`src/rtl/board_pkg.sv`:
```
// Shared types and constants for the board run controller: FSM state encoding,
// switch bit positions and the LED byte selector.
package board_pkg;

  typedef enum logic [2:0] {
    S_RESET   = 3'd0,
    S_HALT    = 3'd1,
    S_RUN     = 3'd2,
    S_STEP    = 3'd3,
    S_WAITREL = 3'd4
  } state_e;

  localparam int NUM_SW  = 4;
  localparam int SW_RUN  = 0;
  localparam int SW_STEP = 1;
  localparam int SW_SRST = 2;
  localparam int SW_PAGE = 3;

  function automatic logic [7:0] led_byte(input logic page, input logic [15:0] word);
    return page ? word[15:8] : word[7:0];
  endfunction

endpackage

```
`src/rtl/sw_debounce.sv`:
```
// One slide switch: 2-FF synchronizer followed by a stable-count debouncer.
// The output follows the synced input once it has differed for DEB_CYCLES cycles.
module sw_debounce #(
  parameter logic [19:0] DEB_CYCLES = 20'd500000
) (
  input  logic clk_i,
  input  logic rst_ni,
  input  logic raw_i,
  output logic deb_o
);

  logic        sync1_q, sync2_q;
  logic        deb_q, deb_d;
  logic [19:0] cnt_q, cnt_d;

  // Counter never exceeds DEB_CYCLES-1: it is cleared on acceptance or on any bounce back.
  always_comb begin
    deb_d = deb_q;
    cnt_d = '0;
    if (sync2_q != deb_q) begin
      if (cnt_q == DEB_CYCLES - 20'd1) deb_d = sync2_q;
      else                             cnt_d = cnt_q + 20'd1;
    end
  end

  always_ff @(posedge clk_i or negedge rst_ni) begin
    if (!rst_ni) begin
      sync1_q <= 1'b0;
      sync2_q <= 1'b0;
      deb_q   <= 1'b0;
      cnt_q   <= '0;
    end else begin
      sync1_q <= raw_i;
      sync2_q <= sync1_q;
      deb_q   <= deb_d;
      cnt_q   <= cnt_d;
    end
  end

  assign deb_o = deb_q;

endmodule

```
`src/rtl/board_run_ctrl.sv`:
```
// Board run controller: debounced switches sequence the core through reset,
// halt, free-run and single-step via a one-cycle clock-enable pulse.
module board_run_ctrl
  import board_pkg::*;
#(
  parameter logic [19:0]          DEB_CYCLES = 20'd500000,
  parameter int                   DIV_WIDTH  = 24,
  parameter logic [DIV_WIDTH-1:0] DIV_MAX    = 24'd4999999,
  parameter logic [7:0]           RST_CYCLES = 8'd16
) (
  input  logic        clkOld,
  input  logic        reset_n,
  input  logic [3:0]  switch,
  input  logic [15:0] dbg_word,
  output logic        cpu_en,
  output logic        cpu_rst_n,
  output logic [7:0]  led
);

  logic [NUM_SW-1:0]    deb_sw;
  state_e               state_q, state_d;
  logic [DIV_WIDTH-1:0] div_q, div_d;
  logic [7:0]           rstc_q, rstc_d;
  logic                 en_q, en_d;
  logic [7:0]           led_q, led_d;
  logic                 step_prev_q;
  logic                 step_rise;

  for (genvar i = 0; i < NUM_SW; i++) begin : g_deb
    sw_debounce #(.DEB_CYCLES(DEB_CYCLES)) u_deb (
      .clk_i  (clkOld),
      .rst_ni (reset_n),
      .raw_i  (switch[i]),
      .deb_o  (deb_sw[i])
    );
  end

  assign step_rise = deb_sw[SW_STEP] & ~step_prev_q;

  always_comb begin
    state_d = state_q;
    en_d    = 1'b0;
    div_d   = '0;
    rstc_d  = '0;
    if (deb_sw[SW_SRST]) begin
      // Held in reset with the count parked at zero until the switch is released.
      state_d = S_RESET;
    end else begin
      unique case (state_q)
        S_RESET: begin
          if (rstc_q == RST_CYCLES - 8'd1) state_d = S_HALT;
          else                             rstc_d  = rstc_q + 8'd1;
        end
        S_HALT: begin
          if (deb_sw[SW_RUN]) begin
            state_d = S_RUN;
          end else if (step_rise) begin
            state_d = S_STEP;
            en_d    = 1'b1;
          end
        end
        S_RUN: begin
          if (!deb_sw[SW_RUN]) begin
            state_d = S_HALT;
          end else if (div_q == DIV_MAX) begin
            en_d = 1'b1;
          end else begin
            div_d = div_q + 1'b1;
          end
        end
        S_STEP:    state_d = S_WAITREL;
        S_WAITREL: if (!deb_sw[SW_STEP]) state_d = S_HALT;
        default:   state_d = S_RESET;
      endcase
    end
    led_d = (state_d == S_RESET) ? 8'hFF : led_byte(deb_sw[SW_PAGE], dbg_word);
  end

  always_ff @(posedge clkOld or negedge reset_n) begin
    if (!reset_n) begin
      state_q     <= S_RESET;
      div_q       <= '0;
      rstc_q      <= '0;
      en_q        <= 1'b0;
      led_q       <= 8'h00;
      step_prev_q <= 1'b0;
    end else begin
      state_q     <= state_d;
      div_q       <= div_d;
      rstc_q      <= rstc_d;
      en_q        <= en_d;
      led_q       <= led_d;
      step_prev_q <= deb_sw[SW_STEP];
    end
  end

  assign cpu_en    = en_q;
  assign cpu_rst_n = (state_q != S_RESET);
  assign led       = led_q;

endmodule
```
`config.mk`:
```
export PLATFORM = asap7
export DESIGN_NAME = board_run_ctrl
export DESIGN_NICKNAME = d
export VERILOG_FILES = /design/src/rtl/board_pkg.sv /design/src/rtl/sw_debounce.sv /design/src/rtl/board_run_ctrl.sv
export SDC_FILE = /design/constraint.sdc
export NUM_CORES = 1
export LEC_CHECK = 0
export ABC_AREA = 1
export BUFFER_PORTS_ARGS = -buffer_cell BUFx2_ASAP7_75t_R
export CAP_MARGIN = 15
export CORE_MARGIN = 1.5
export CORE_UTILIZATION = 60
export CORNER = WC
export CTS_CLUSTER_SIZE = 16
export DETAILED_ROUTE_END_ITERATION = 7
export PLACE_DENSITY = 0.8
export SLEW_MARGIN = 25
export SYNTH_ARGS = -nofsm -noshare
export SYNTH_HDL_FRONTEND = slang
export SYNTH_HIERARCHICAL = 1
export SYNTH_MINIMUM_KEEP_SIZE = 0
export SYNTH_SLANG_ARGS = --single-unit
```
`constraint.sdc`:
```
# times in ps, capacitances in fF
create_clock -name clkOld -period 1209 [get_ports clkOld]
set_input_delay 60.45 -clock clkOld [delete_from_list [all_inputs] [get_ports clkOld]]
set_output_delay 60.45 -clock clkOld [all_outputs]
set_load 3 [all_outputs]
```
* After elaboration in Yosys (flattened, before gate mapping) *
Index checks and enable logic that the tools add are counted.

storage, ports and cells
  register bits after elaboration = 137
  bits of input ports = 22
  logic and storage cells = 81

cells by class
  add/sub/neg operators = 6
  eq/ne operators = 14
  muxes and demuxes = 30
  bitwise operators = 2
  reductions and logical operators = 7

operators with widths
  kind                                             count
  two-way mux 20 bit                               8
  two-way mux 24 bit                               4
  adder 20 x 1 -> 20 bit, second input constant    4
  == test 20 x 19 -> 1 bit, second input constant  4
  two-way mux 8 bit                                5
  adder 24 x 1 -> 24 bit, second input constant    1
  == test 24 x 23 -> 1 bit, second input constant  1
  two-way mux 3 bit                                6
  one-hot mux 3 bit (5 select lines)               1
  adder 8 x 1 -> 8 bit, second input constant      1
  == test 8 x 4 -> 1 bit, second input constant    1
  AND reduction 2 bit                              4
  == test 3 x 2 -> 1 bit, second input constant    2
  zero test 3 bit                                  2
  two-way mux 1 bit                                5
  != test 1 bit                                    4
  == test 3 x 1 -> 1 bit, second input constant    1
  == test 3 bit, second input constant             1
  nonzero test 3 bit                               1
  one-hot mux 1 bit (2 select lines)               1
  AND 1 bit                                        1
  inverter 1 bit                                   1

* Longest topological paths before layout *
Gate-level depths: netlist of run 1.

  word-level depth = 8
  mapped depth = 9
  mapped depth without buffers = 8

* Modules after synthesis *
The synthesis of run 1 kept the hierarchy.

by module, submodules not included
  module          times used  cells each  area an instance (µm²)  sequential area each (µm²)
  sw_debounce     4           157         22.016                  8.719
  board_run_ctrl  1           305         41.728                  17.059

* Least setup slack after synthesis of run 1 *
Ideal clock, no wire load.

  path kind = register -> register
  start point = reg div_q[0]
  end point = reg div_q[17]
  setup time = 35.1 ps
  arrival = 380.5 ps
  data required time = 1173.9 ps
  setup slack = 793.4 ps
  cell stages (with the launch flop) = 8
  buffers on the path = 0
  period minus slack after synthesis = 415.6 ps
  path through = DFFASRHQNx1 NOR2x2 NAND2x1 NOR2x2 AND2x2 NAND2x1 XNOR2x2 NOR2x1

between the ends
  word-level cells in the longest chain between the ends = 5

ends and longest elaborated chain
  item                                                                       line                                        text
  from (decl)                                                                board_run_ctrl.sv:22                        logic [DIV_WIDTH-1:0] div_q, div_d;
  from (signal assigned)                                                     board_run_ctrl.sv:89                        div_q <= div_d;
  adder 24 x 1 -> 24 bit / == test 24 x 23 -> 1 bit (equally long branches)  board_run_ctrl.sv:68, board_run_ctrl.sv:65
  two-way mux 24 bit *                                                       board_run_ctrl.sv:65                        end else if (div_q == DIV_MAX) begin
  two-way mux 24 bit *                                                       board_run_ctrl.sv:63                        if (!deb_sw[SW_RUN]) begin
  two-way mux 24 bit *                                                       board_run_ctrl.sv:49                        unique case (state_q)
  two-way mux 24 bit *                                                       board_run_ctrl.sv:45                        if (deb_sw[SW_SRST]) begin
  net div_d[17]                                                              board_run_ctrl.sv:22

The timed path passes the listed nets; every way through them passes the cells marked *.
A chain may end at the register's enable or synchronous reset.

* Final worst setup path of run 1 *
  start point = reg div_q[0]
  end point = reg div_q[23]

Same word-level chain as after synthesis.

==> metrics.txt, run 1 <==
period utilization=0.414; Crit. End Element=flip-flop; Die ar.=314 um2; residual DRC count=0; routability-driven placement congestion ratio=0.562; CTS clk-pin slew, worst paths=23 ps; CTS H-tree lvls=4; most frequent cells in the layout=DFFASRHQNx1 (137), TIEHIx1 (137), INVx1 (135), NAND2x1 (121), NOR2x1 (114); CTS Buffer Depth=2; P&R area growth vs syn=13.0%; PD cells=1230 nW/um2; Seq/Total Area, Yosys=0.400; Worst Hold Class=in2async; CTS tree=done; Setup Crit Path Kind=reg2reg; register bit total from synthesis=137; WL final=2020 um; Synth Flop Type=DFFASRHQNx1; core area=214 um2; r2r setup slk=708 ps; die height=17.7 um; final slew viol count=0; total power=0.181 mW; Slew HR=0.379; DR WL M4=161 um; largest net degree at the start of global routing=67; Cell Area, Synth=130 um2; worst-path cell chain=NOR3x2 -> NAND3x1 -> INVx1 -> NAND2x1 -> OAI21x1 -> BUFx2 -> NOR3x1; RSZ-0062 raised after global routing=no; Post-synth ARST share=1.00; clk root buf=BUFx4; CP startpoint kind=flip-flop; Routed Antenna Nets=0; port buffer count=31; maxcap violations=0; Tmin final=501 ps; Netlist cell types=31; CTS Buf Count=17; arrival time worst endpoint=608 ps; endpoints failing setup=0; clock sink count=137; GRT Residual Overflow=0; crit path max-delay cell type=DFFASRHQNx1; cell row count=54; slowest stage delay, CP=128 ps; Pleak=1320 nW; post-DP HPWL=1490 um; Post-Syn Instances=933; diode count=0; Fin. Hold Viols=0; first-pass GRT wire length=3480 um; initial DRC count=161; drt wl/cell=1.62 um; vias in the first global route=7539; Yosys warnings=36; Chip Width=17.7 um; status=finished clean; CP Max Fanout=14; vias per std cell=6.44; Nets=1150; Initial Utilization=0.606; f_max=2.00 GHz; Syn Area/Cell=0.139 um2; GRT Overall Usage=0.0813; detailed-route via count=8048; M2 wire length=795 um; Worst Max-Slew Pin Slew=199 ps; Top Ports=32; VDD IR max=736 uV; wire length on M3=1030 um; post-route setup TNS=0 ps; Clock Latency Late Sink=124 ps; Clock Skew=8.32 ps; share of layout cells above drive strength 1=0.203; first drt pass iteration count=3; required time of the worst setup path=1316 ps
[flip-flops by register name, summed over array words and instances (netlist names)]
name                 flops
cpu_en                   1
div_q                   24
g_deb.u_deb/cnt_q       80
g_deb.u_deb/deb_o        4
g_deb.u_deb/sync1_q      4
g_deb.u_deb/sync2_q      4
led                      8
rstc_q                   8
state_q                  3
step_prev_q              1
[cell usage after synthesis, drive strengths merged (5+ instances only)]
| cell type | n | area (um2) |
|---|---|---|
| XOR2 | 14 | 2.25 |
| AOI21 | 53 | 6.18 |
| TIEHI | 5 | 0.219 |
| AO21 | 30 | 2.62 |
| INV | 146 | 6.62 |
| AND4 | 19 | 1.95 |
| OR3 | 11 | 0.977 |
| AND2 | 36 | 3.15 |
| NAND2 | 135 | 12.6 |
| OAI21 | 42 | 4.90 |
| DFFASRHQN | 137 | 51.9 |
| NAND3 | 46 | 8.03 |
| AND3 | 43 | 3.76 |
| XNOR2 | 5 | 0.802 |
| NOR3 | 32 | 5.79 |
| BUF | 22 | 2.27 |
| OA21 | 6 | 0.612 |
| NOR2 | 146 | 14.6 |
[per-layer routing]
layer	up-vias	global-route usage	share of wire
M4	36	0.0185	0.080
M1	3183	-	-
M2	4463	0.193	0.39
M5	0	0.0197	0.017
M3	366	0.166	0.51
M6	0	0	0
M7	-	0	0
[cell type report]
type                    instances  area, um2
multi-input cells             623       68.7
fillers                      1116       67.4
flip-flops and latches        137       51.9
inverters                     146       6.62
tie cells                     137       5.99
repair buffers                 66       5.22
clock buffers                  20       3.98
well taps                     108       3.15
clock inverters                12       1.08
[repair_timing]
item,in CTS,in global routing
hold buffers,31,0
resized for setup,0,0
setup buffers,0,0
hold endpoints to repair,98,0
[final timing paths]
kind                                                  start                            endpoint  cells past startpoint
setup / recovery                         div_q[0]$_DFF_PN0_                 div_q[23]$_DFF_PN0_                      7
hold / removal                                      reset_n  g_deb[2].u_deb/cnt_q[13]$_DFF_PN0_                      3
setup reg to reg                         div_q[0]$_DFF_PN0_                 div_q[23]$_DFF_PN0_                      7
hold reg to reg            g_deb[0].u_deb/sync1_q$_DFF_PN0_    g_deb[0].u_deb/sync2_q$_DFF_PN0_                      1
max in group asynchronous                           reset_n   g_deb[2].u_deb/cnt_q[3]$_DFF_PN0_                      6
min in group clkOld                            dbg_word[10]                    led[2]$_DFF_PN0_                      5
[cells by family after synthesis]
logic type,synth area share
other,0.00169
xor gates and xnor gates,0.0235
AOI/OAI and AO/OA,0.110
and+or+nand+nor,0.396
DFF,0.400
buffers and inverters,0.0685
[stage by stage]
| stage | hold WS [ps] | cell area [um2] | setup WS [ps] | util | instances |
|---|---|---|---|---|---|
| final | 3.74 | 147 | 708 | 0.685 | 1249 |
| after global routing | 1.60 | 147 | 686 | 0.685 | 1249 |
| after CTS | 4.44 | 146 | 706 | 0.683 | 1247 |
| after detailed placement | 67.4 | 139 | 713 | 0.649 | 1184 |
| after global placement | 67.1 | 139 | 719 | 0.649 | 1184 |
| after floorplan | 32.2 | 136 | 793 | - | 1065 |
[power by group]
group / switching (mW) / leakage [nW] / internal [mW] / total [mW]
registers: 0.00129 / 261 / 0.0626 / 0.0641
clock network: 0.0449 / 100 / 0.0577 / 0.103
logic: 0.00885 / 961 / 0.00435 / 0.0142
total: 0.0551 / 1320 / 0.125 / 0.181
[critical path: cells and delay by family (launching register included)]
kind,cells,cell delay (ps)
AND/OR/NAND/NOR,4,147
AO/OA/AOI/OAI,1,59
flip-flops,1,128
buffers and inverters,2,147
(Power assumes the default switching activity.)
==> inputs of run 2 (changes only) <==
--- a/config.mk
+++ b/config.mk
@@ -9,11 +9,11 @@
 export BUFFER_PORTS_ARGS = -buffer_cell BUFx2_ASAP7_75t_R
 export CAP_MARGIN = 15
 export CORE_MARGIN = 1.5
-export CORE_UTILIZATION = 60
+export CORE_UTILIZATION = 57
 export CORNER = WC
 export CTS_CLUSTER_SIZE = 16
 export DETAILED_ROUTE_END_ITERATION = 7
-export PLACE_DENSITY = 0.8
+export PLACE_DENSITY = 0.79
 export SLEW_MARGIN = 25
 export SYNTH_ARGS = -nofsm -noshare
 export SYNTH_HDL_FRONTEND = slang
==> constraint.sdc (replaced) <==
# times in ps, capacitances in fF
create_clock -name clkOld -period 456 [get_ports clkOld]
set_input_delay 22.8 -clock clkOld [delete_from_list [all_inputs] [get_ports clkOld]]
set_output_delay 22.8 -clock clkOld [all_outputs]
set_load 3 [all_outputs]
==> run 2 against run 1 <==
Net effect: maximum frequency is 15% higher; die area rose by 4.4%; setup slack got worse by 690 ps; final cell count rose by 4.3%; sequential share of layout area shrank 0.98 points; wire length up 6.8%; clock skew increased by 4.2 ps; critical path depth up 1; largest power group unchanged; power increased to 2.7 times the previous value; utilization is 1.1 points lower; sequential power grew to 2.7 times the previous value.
==> metrics.txt, run 2 (synthesis gave the netlist of run 1 again) <==
RSZ-0062 raised after global routing=no; CTS Buffer Depth=2; Slew HR=0.477; Nets=1202; Final Worst Setup Slack=20.1 ps; GRT Overall Usage=0.0845; CTS clk-pin slew, worst paths=23 ps; PD cells=3230 nW/um2; GRT Residual Overflow=0; max reg flops=80; Crit. End Element=flip-flop; detailed-route via count=8344; CTS H-tree lvls=4; residual DRC count=0; maxcap violations=0; Tmin final=436 ps; total power=0.487 mW; setup bufs post-CTS=0; M2 wire length=814 um; Clock Skew=12.5 ps; wire length on M3=1170 um; Die ar.=327 um2; WL final=2160 um; Setup Crit Path Kind=reg2reg; vias in the first global route=7913; biggest regs=g_deb.u_deb/cnt_q: 80 flops, div_q: 24 flops; vias per std cell=6.40; Fin. Hold Viols=0; post-route setup TNS=0 ps; cts hold-fix bufs=65; endpoints failing setup=0; worst-path cell chain=NOR2x1 -> NAND2x1 -> NOR2x2 -> NAND3x2 -> NOR2x2 -> INVx1 -> NAND2x1 -> NOR2x2; first-pass GRT wire length=3680 um; post-DP HPWL=1590 um; CP Max Fanout=8; most frequent cells in the layout=DFFASRHQNx1 (137), TIEHIx1 (137), INVx1 (135), NAND2x1 (121), NOR2x1 (114); Worst Max-Slew Pin Slew=167 ps; CP startpoint kind=flip-flop; P&R area growth vs syn=16.3%; port buffer count=31; Setup WS pre-CTS=29.6 ps; Worst Hold Class=in2reg; die height=18.1 um; Clock Latency Late Sink=127 ps; Routed Antenna Nets=0; clk root buf=BUFx4; cell row count=55; crit path max-delay cell type=DFFASRHQNx1; CTS tree=done; status=finished clean; largest net degree at the start of global routing=70; Chip Width=18.1 um; critical path's most frequent cell=NOR2x2; Reg with most FFs=g_deb.u_deb/cnt_q; Pleak=1390 nW; CTS Buf Count=17; slowest stage delay, CP=108 ps; Initial Utilization=0.580; top cell family by delay on the critical path=simple AND/OR/NAND/NOR gates; required time of the worst setup path=545 ps; arrival time worst endpoint=525 ps; routability-driven placement congestion ratio=0.559; Worst Path Buf+Inv=1; first drt pass iteration count=3; core area=224 um2; clock sink count=137; diode count=0; initial DRC count=157; Top Ports=32; drt wl/cell=1.66 um; VDD IR max=2230 uV; DR WL M4=150 um; worst hold slack=2.36 ps; final slew viol count=0; period utilization=0.956; fillers=1093; share of layout cells above drive strength 1=0.238; f_max=2.29 GHz
==> run 2: cell types whose count changed in the layout (fill, tap and decap cells not counted) <==
cell and change:
BUFx10 -2, CKINVDCx5p33 +1, BUFx6f +2, BUFx5 +2, INVx4 -2, INVx3 -1, BUFx12f -1, BUFx8 +3
BUFx2 +49, INVx5 +2, INVx6 -1
==> run 2: final timing paths <==
path                                                        from                            endpoint  slack, ps  cells past startpoint
worst min register to register  g_deb[3].u_deb/sync1_q$_DFF_PN0_    g_deb[3].u_deb/sync2_q$_DFF_PN0_         65                      1
min in group asynchronous                                reset_n  g_deb[0].u_deb/cnt_q[16]$_DFF_PN0_         18                      6
worst max register to register                div_q[3]$_DFF_PN0_                 div_q[20]$_DFF_PN0_         20                      8
worst min-delay path                                dbg_word[13]                    led[5]$_DFF_PN0_          2                      6
max in group asynchronous                                reset_n   g_deb[0].u_deb/cnt_q[5]$_DFF_PN0_        356                      6
worst max-delay path                          div_q[3]$_DFF_PN0_                 div_q[20]$_DFF_PN0_         20                      8
==> run 2: where the power goes <==
group | leakage [nW] | switching [mW] | internal, mW
sequential | 261 | 0.00359 | 0.166
clock | 102 | 0.120 | 0.157
combinational | 1030 | 0.0246 | 0.0143
total | 1390 | 0.148 | 0.337
==> run 2: metrics by stage <==
step	utilization	instance area (um2)	cells
final	0.674	151	1303
after global routing	0.674	151	1303
after CTS	0.674	151	1302
after detailed placement	0.628	141	1205
after global placement	0.628	141	1205
after floorplan	-	136	1065
==> run 2: layer usage <==
| layer | track usage | up-vias | share of wire |
|---|---|---|---|
| M7 | 0 | - | 0 |
| M6 | 0 | 0 | 0 |
| M5 | 0.0124 | 0 | 0.012 |
| M4 | 0.0206 | 30 | 0.069 |
| M3 | 0.184 | 341 | 0.54 |
| M2 | 0.193 | 4686 | 0.38 |
| M1 | - | 3287 | - |
==> run 2: final cells by class <==
class | instances | area [um2] | area share
Clock buffer | 21 | 4.13 | 0.0273
Multi-Input combinational cell | 623 | 68.7 | 0.456
Timing Repair Buffer | 118 | 9.03 | 0.0598
Tap cell | 110 | 3.21 | 0.0213
Inverter | 146 | 6.62 | 0.0439
Clock inverter | 11 | 1.24 | 0.00821
Tie cell | 137 | 5.99 | 0.0397
Sequential cell | 137 | 51.9 | 0.344
==> run 2: worst register-to-register path, delay by kind of cell (launching register included) <==
family        cells  stage delay (ps)
simple gates      7              273
buf+inv           1               22
flops             1              108
==> inputs of run 3 (changes only) <==
--- a/config.mk
+++ b/config.mk
@@ -8,7 +8,7 @@
 export ABC_AREA = 1
 export BUFFER_PORTS_ARGS = -buffer_cell BUFx2_ASAP7_75t_R
 export CAP_MARGIN = 15
-export CORE_MARGIN = 1.5
+export CORE_MARGIN = 1.2
 export CORE_UTILIZATION = 57
 export CORNER = WC
 export CTS_CLUSTER_SIZE = 16
==> run 3 against run 2 <==
Net effect: maximum frequency up 1.0%; global-route usage up 0.67 points; wire length down 0.32%; combinational power about the same.
==> metrics.txt, run 3 (synthesis gave the netlist of run 1 again) <==
first drt pass iteration count=3; P&R area growth vs syn=17.0%; CTS Buf Count=17; Setup Crit Path Kind=reg2reg; Worst Hold Class=in2reg; Hold EP=led[0]$_DFF_PN0_; Reg with most FFs=g_deb.u_deb/cnt_q; arrival time worst endpoint=523 ps; Worst Max-Slew Pin Slew=175 ps; GRT Residual Overflow=0; endpoints failing setup=0; CTS clk-pin slew, worst paths=25 ps; worst hold slack=15.9 ps; Die ar.=306 um2; post-place instance area=141 um2; period utilization=0.946; Routed Antenna Nets=0; post-route setup TNS=0 ps; CTS Buffer Depth=2; Hold Startpoint=dbg_word[8]; clock sink count=137; CP Max Fanout=8; Chip Width=17.5 um; status=finished clean; most frequent cells in the layout=DFFASRHQNx1 (137), TIEHIx1 (137), INVx1 (135), NAND2x1 (121), BUFx2 (115); DR WL M4=148 um; die height=17.5 um; wire length on M3=1150 um; initial DRC count=143; critical path startpoint=div_q[0]$_DFF_PN0_; post-layout util=0.681; Slew HR=0.453; fillers=1151; f_max=2.32 GHz; vias per std cell=6.46; max reg flops=80; Fin. Hold Viols=0; cell row count=55; Top Ports=32; CP startpoint kind=flip-flop; clk root buf=BUFx4; VDD IR max=2490 uV; core area=223 um2; WL final=2150 um; Clock Latency Late Sink=126 ps; Nets=1206; first-pass GRT wire length=3670 um; residual DRC count=0; share of layout cells above drive strength 1=0.241; reg2reg path depth=8; Pleak=1390 nW; r2r setup slk=24 ps; required time of the worst setup path=548 ps; post-DP HPWL=1590 um; detailed-route via count=8444; r2r startpoint=div_q[0]$_DFF_PN0_; largest net degree at the start of global routing=65; port buffer count=31; M2 wire length=819 um; setup bufs post-CTS=0; Crit. End Element=flip-flop; RSZ-0062 raised after global routing=no; reg2reg end=div_q[20]$_DFF_PN0_; PD cells=3180 nW/um2; routability-driven placement congestion ratio=0.555; maxcap violations=0; Tmin final=432 ps; diode count=0; GRT Overall Usage=0.0912; CTS tree=done; hold depth=7; fin area=152 um2; biggest regs=g_deb.u_deb/cnt_q: 80 flops, div_q: 24 flops; CTS H-tree lvls=4; drt wl/cell=1.65 um; Clock Skew=8.10 ps; Initial Utilization=0.582; final slew viol count=0; vias in the first global route=7933
==> run 3: cell count changes in the layout (fill, tap and decap cells not counted), sizes merged <==
cell | before | now
CKINVDC | 1 | 5
==> run 3: worst max-delay path: stages (launching register included) <==
cell         delay (ps)
DFFASRHQNx1         125
NOR2x2               32
NAND2x1              33
NOR2x2               48
NAND3x2              62
NOR2x2               36
INVx1                21
NAND2x1              21
NOR2x2               18
==> run 3: worst max-delay path by stage <==
stage,endpoint,depth (start not counted),slack [ps]
finish,div_q[20]$_DFF_PN0_,8,24
global route,div_q[20]$_DFF_PN0_,8,6
CTS,div_q[20]$_DFF_PN0_,8,24
detailed placement,div_q[20]$_DFF_PN0_,8,30
floorplan,div_q[17]$_DFF_PN0_,7,40
global placement,div_q[20]$_DFF_PN0_,8,40
==> run 3: area by class of cell <==
class                   instances  area, um2  area share
clock buffers                  17       3.37      0.0222
clock inverters                15       2.68      0.0177
inverters                     146       6.62      0.0436
multi-input cells             623       68.7       0.453
repair buffers                122       9.29      0.0612
flip-flops and latches        137       51.9       0.342
tie cells                     137       5.99      0.0395
well taps                     110       3.21      0.0211
==> run 3: what timing repair did <==
item                                   4_1_cts  5_1_grt
endpoints found under the hold margin       76        0
hold buffers                                70        0
setup endpoints to repair                    0        0
==> run 3: routing by layer <==
| layer | vias up | share of wire | global-route usage |
|---|---|---|---|
| M5 | 0 | 0.018 | 0.0213 |
| M4 | 36 | 0.069 | 0.0207 |
| M2 | 4754 | 0.38 | 0.208 |
| M7 | - | 0 | 0 |
| M3 | 357 | 0.53 | 0.193 |
| M1 | 3297 | - | - |
| M6 | 0 | 0 | 0 |
==> run 3: per-stage QoR <==
stage | total power [mW] | cells | worst slack (ps)
detailed placement | 0.205 | 1205 | 29.9
global placement | 0.205 | 1205 | 39.6
floorplan | 0.194 | 1065 | 40.4
global route | 0.497 | 1307 | 6.11
CTS | 0.484 | 1307 | 24.5
finish | 0.482 | 1307 | 24.5
==> run 3: power by group <==
part	internal, mW	switching [mW]
registers	0.166	0.00364
clock network	0.139	0.133
logic	0.0145	0.0244
total	0.319	0.161
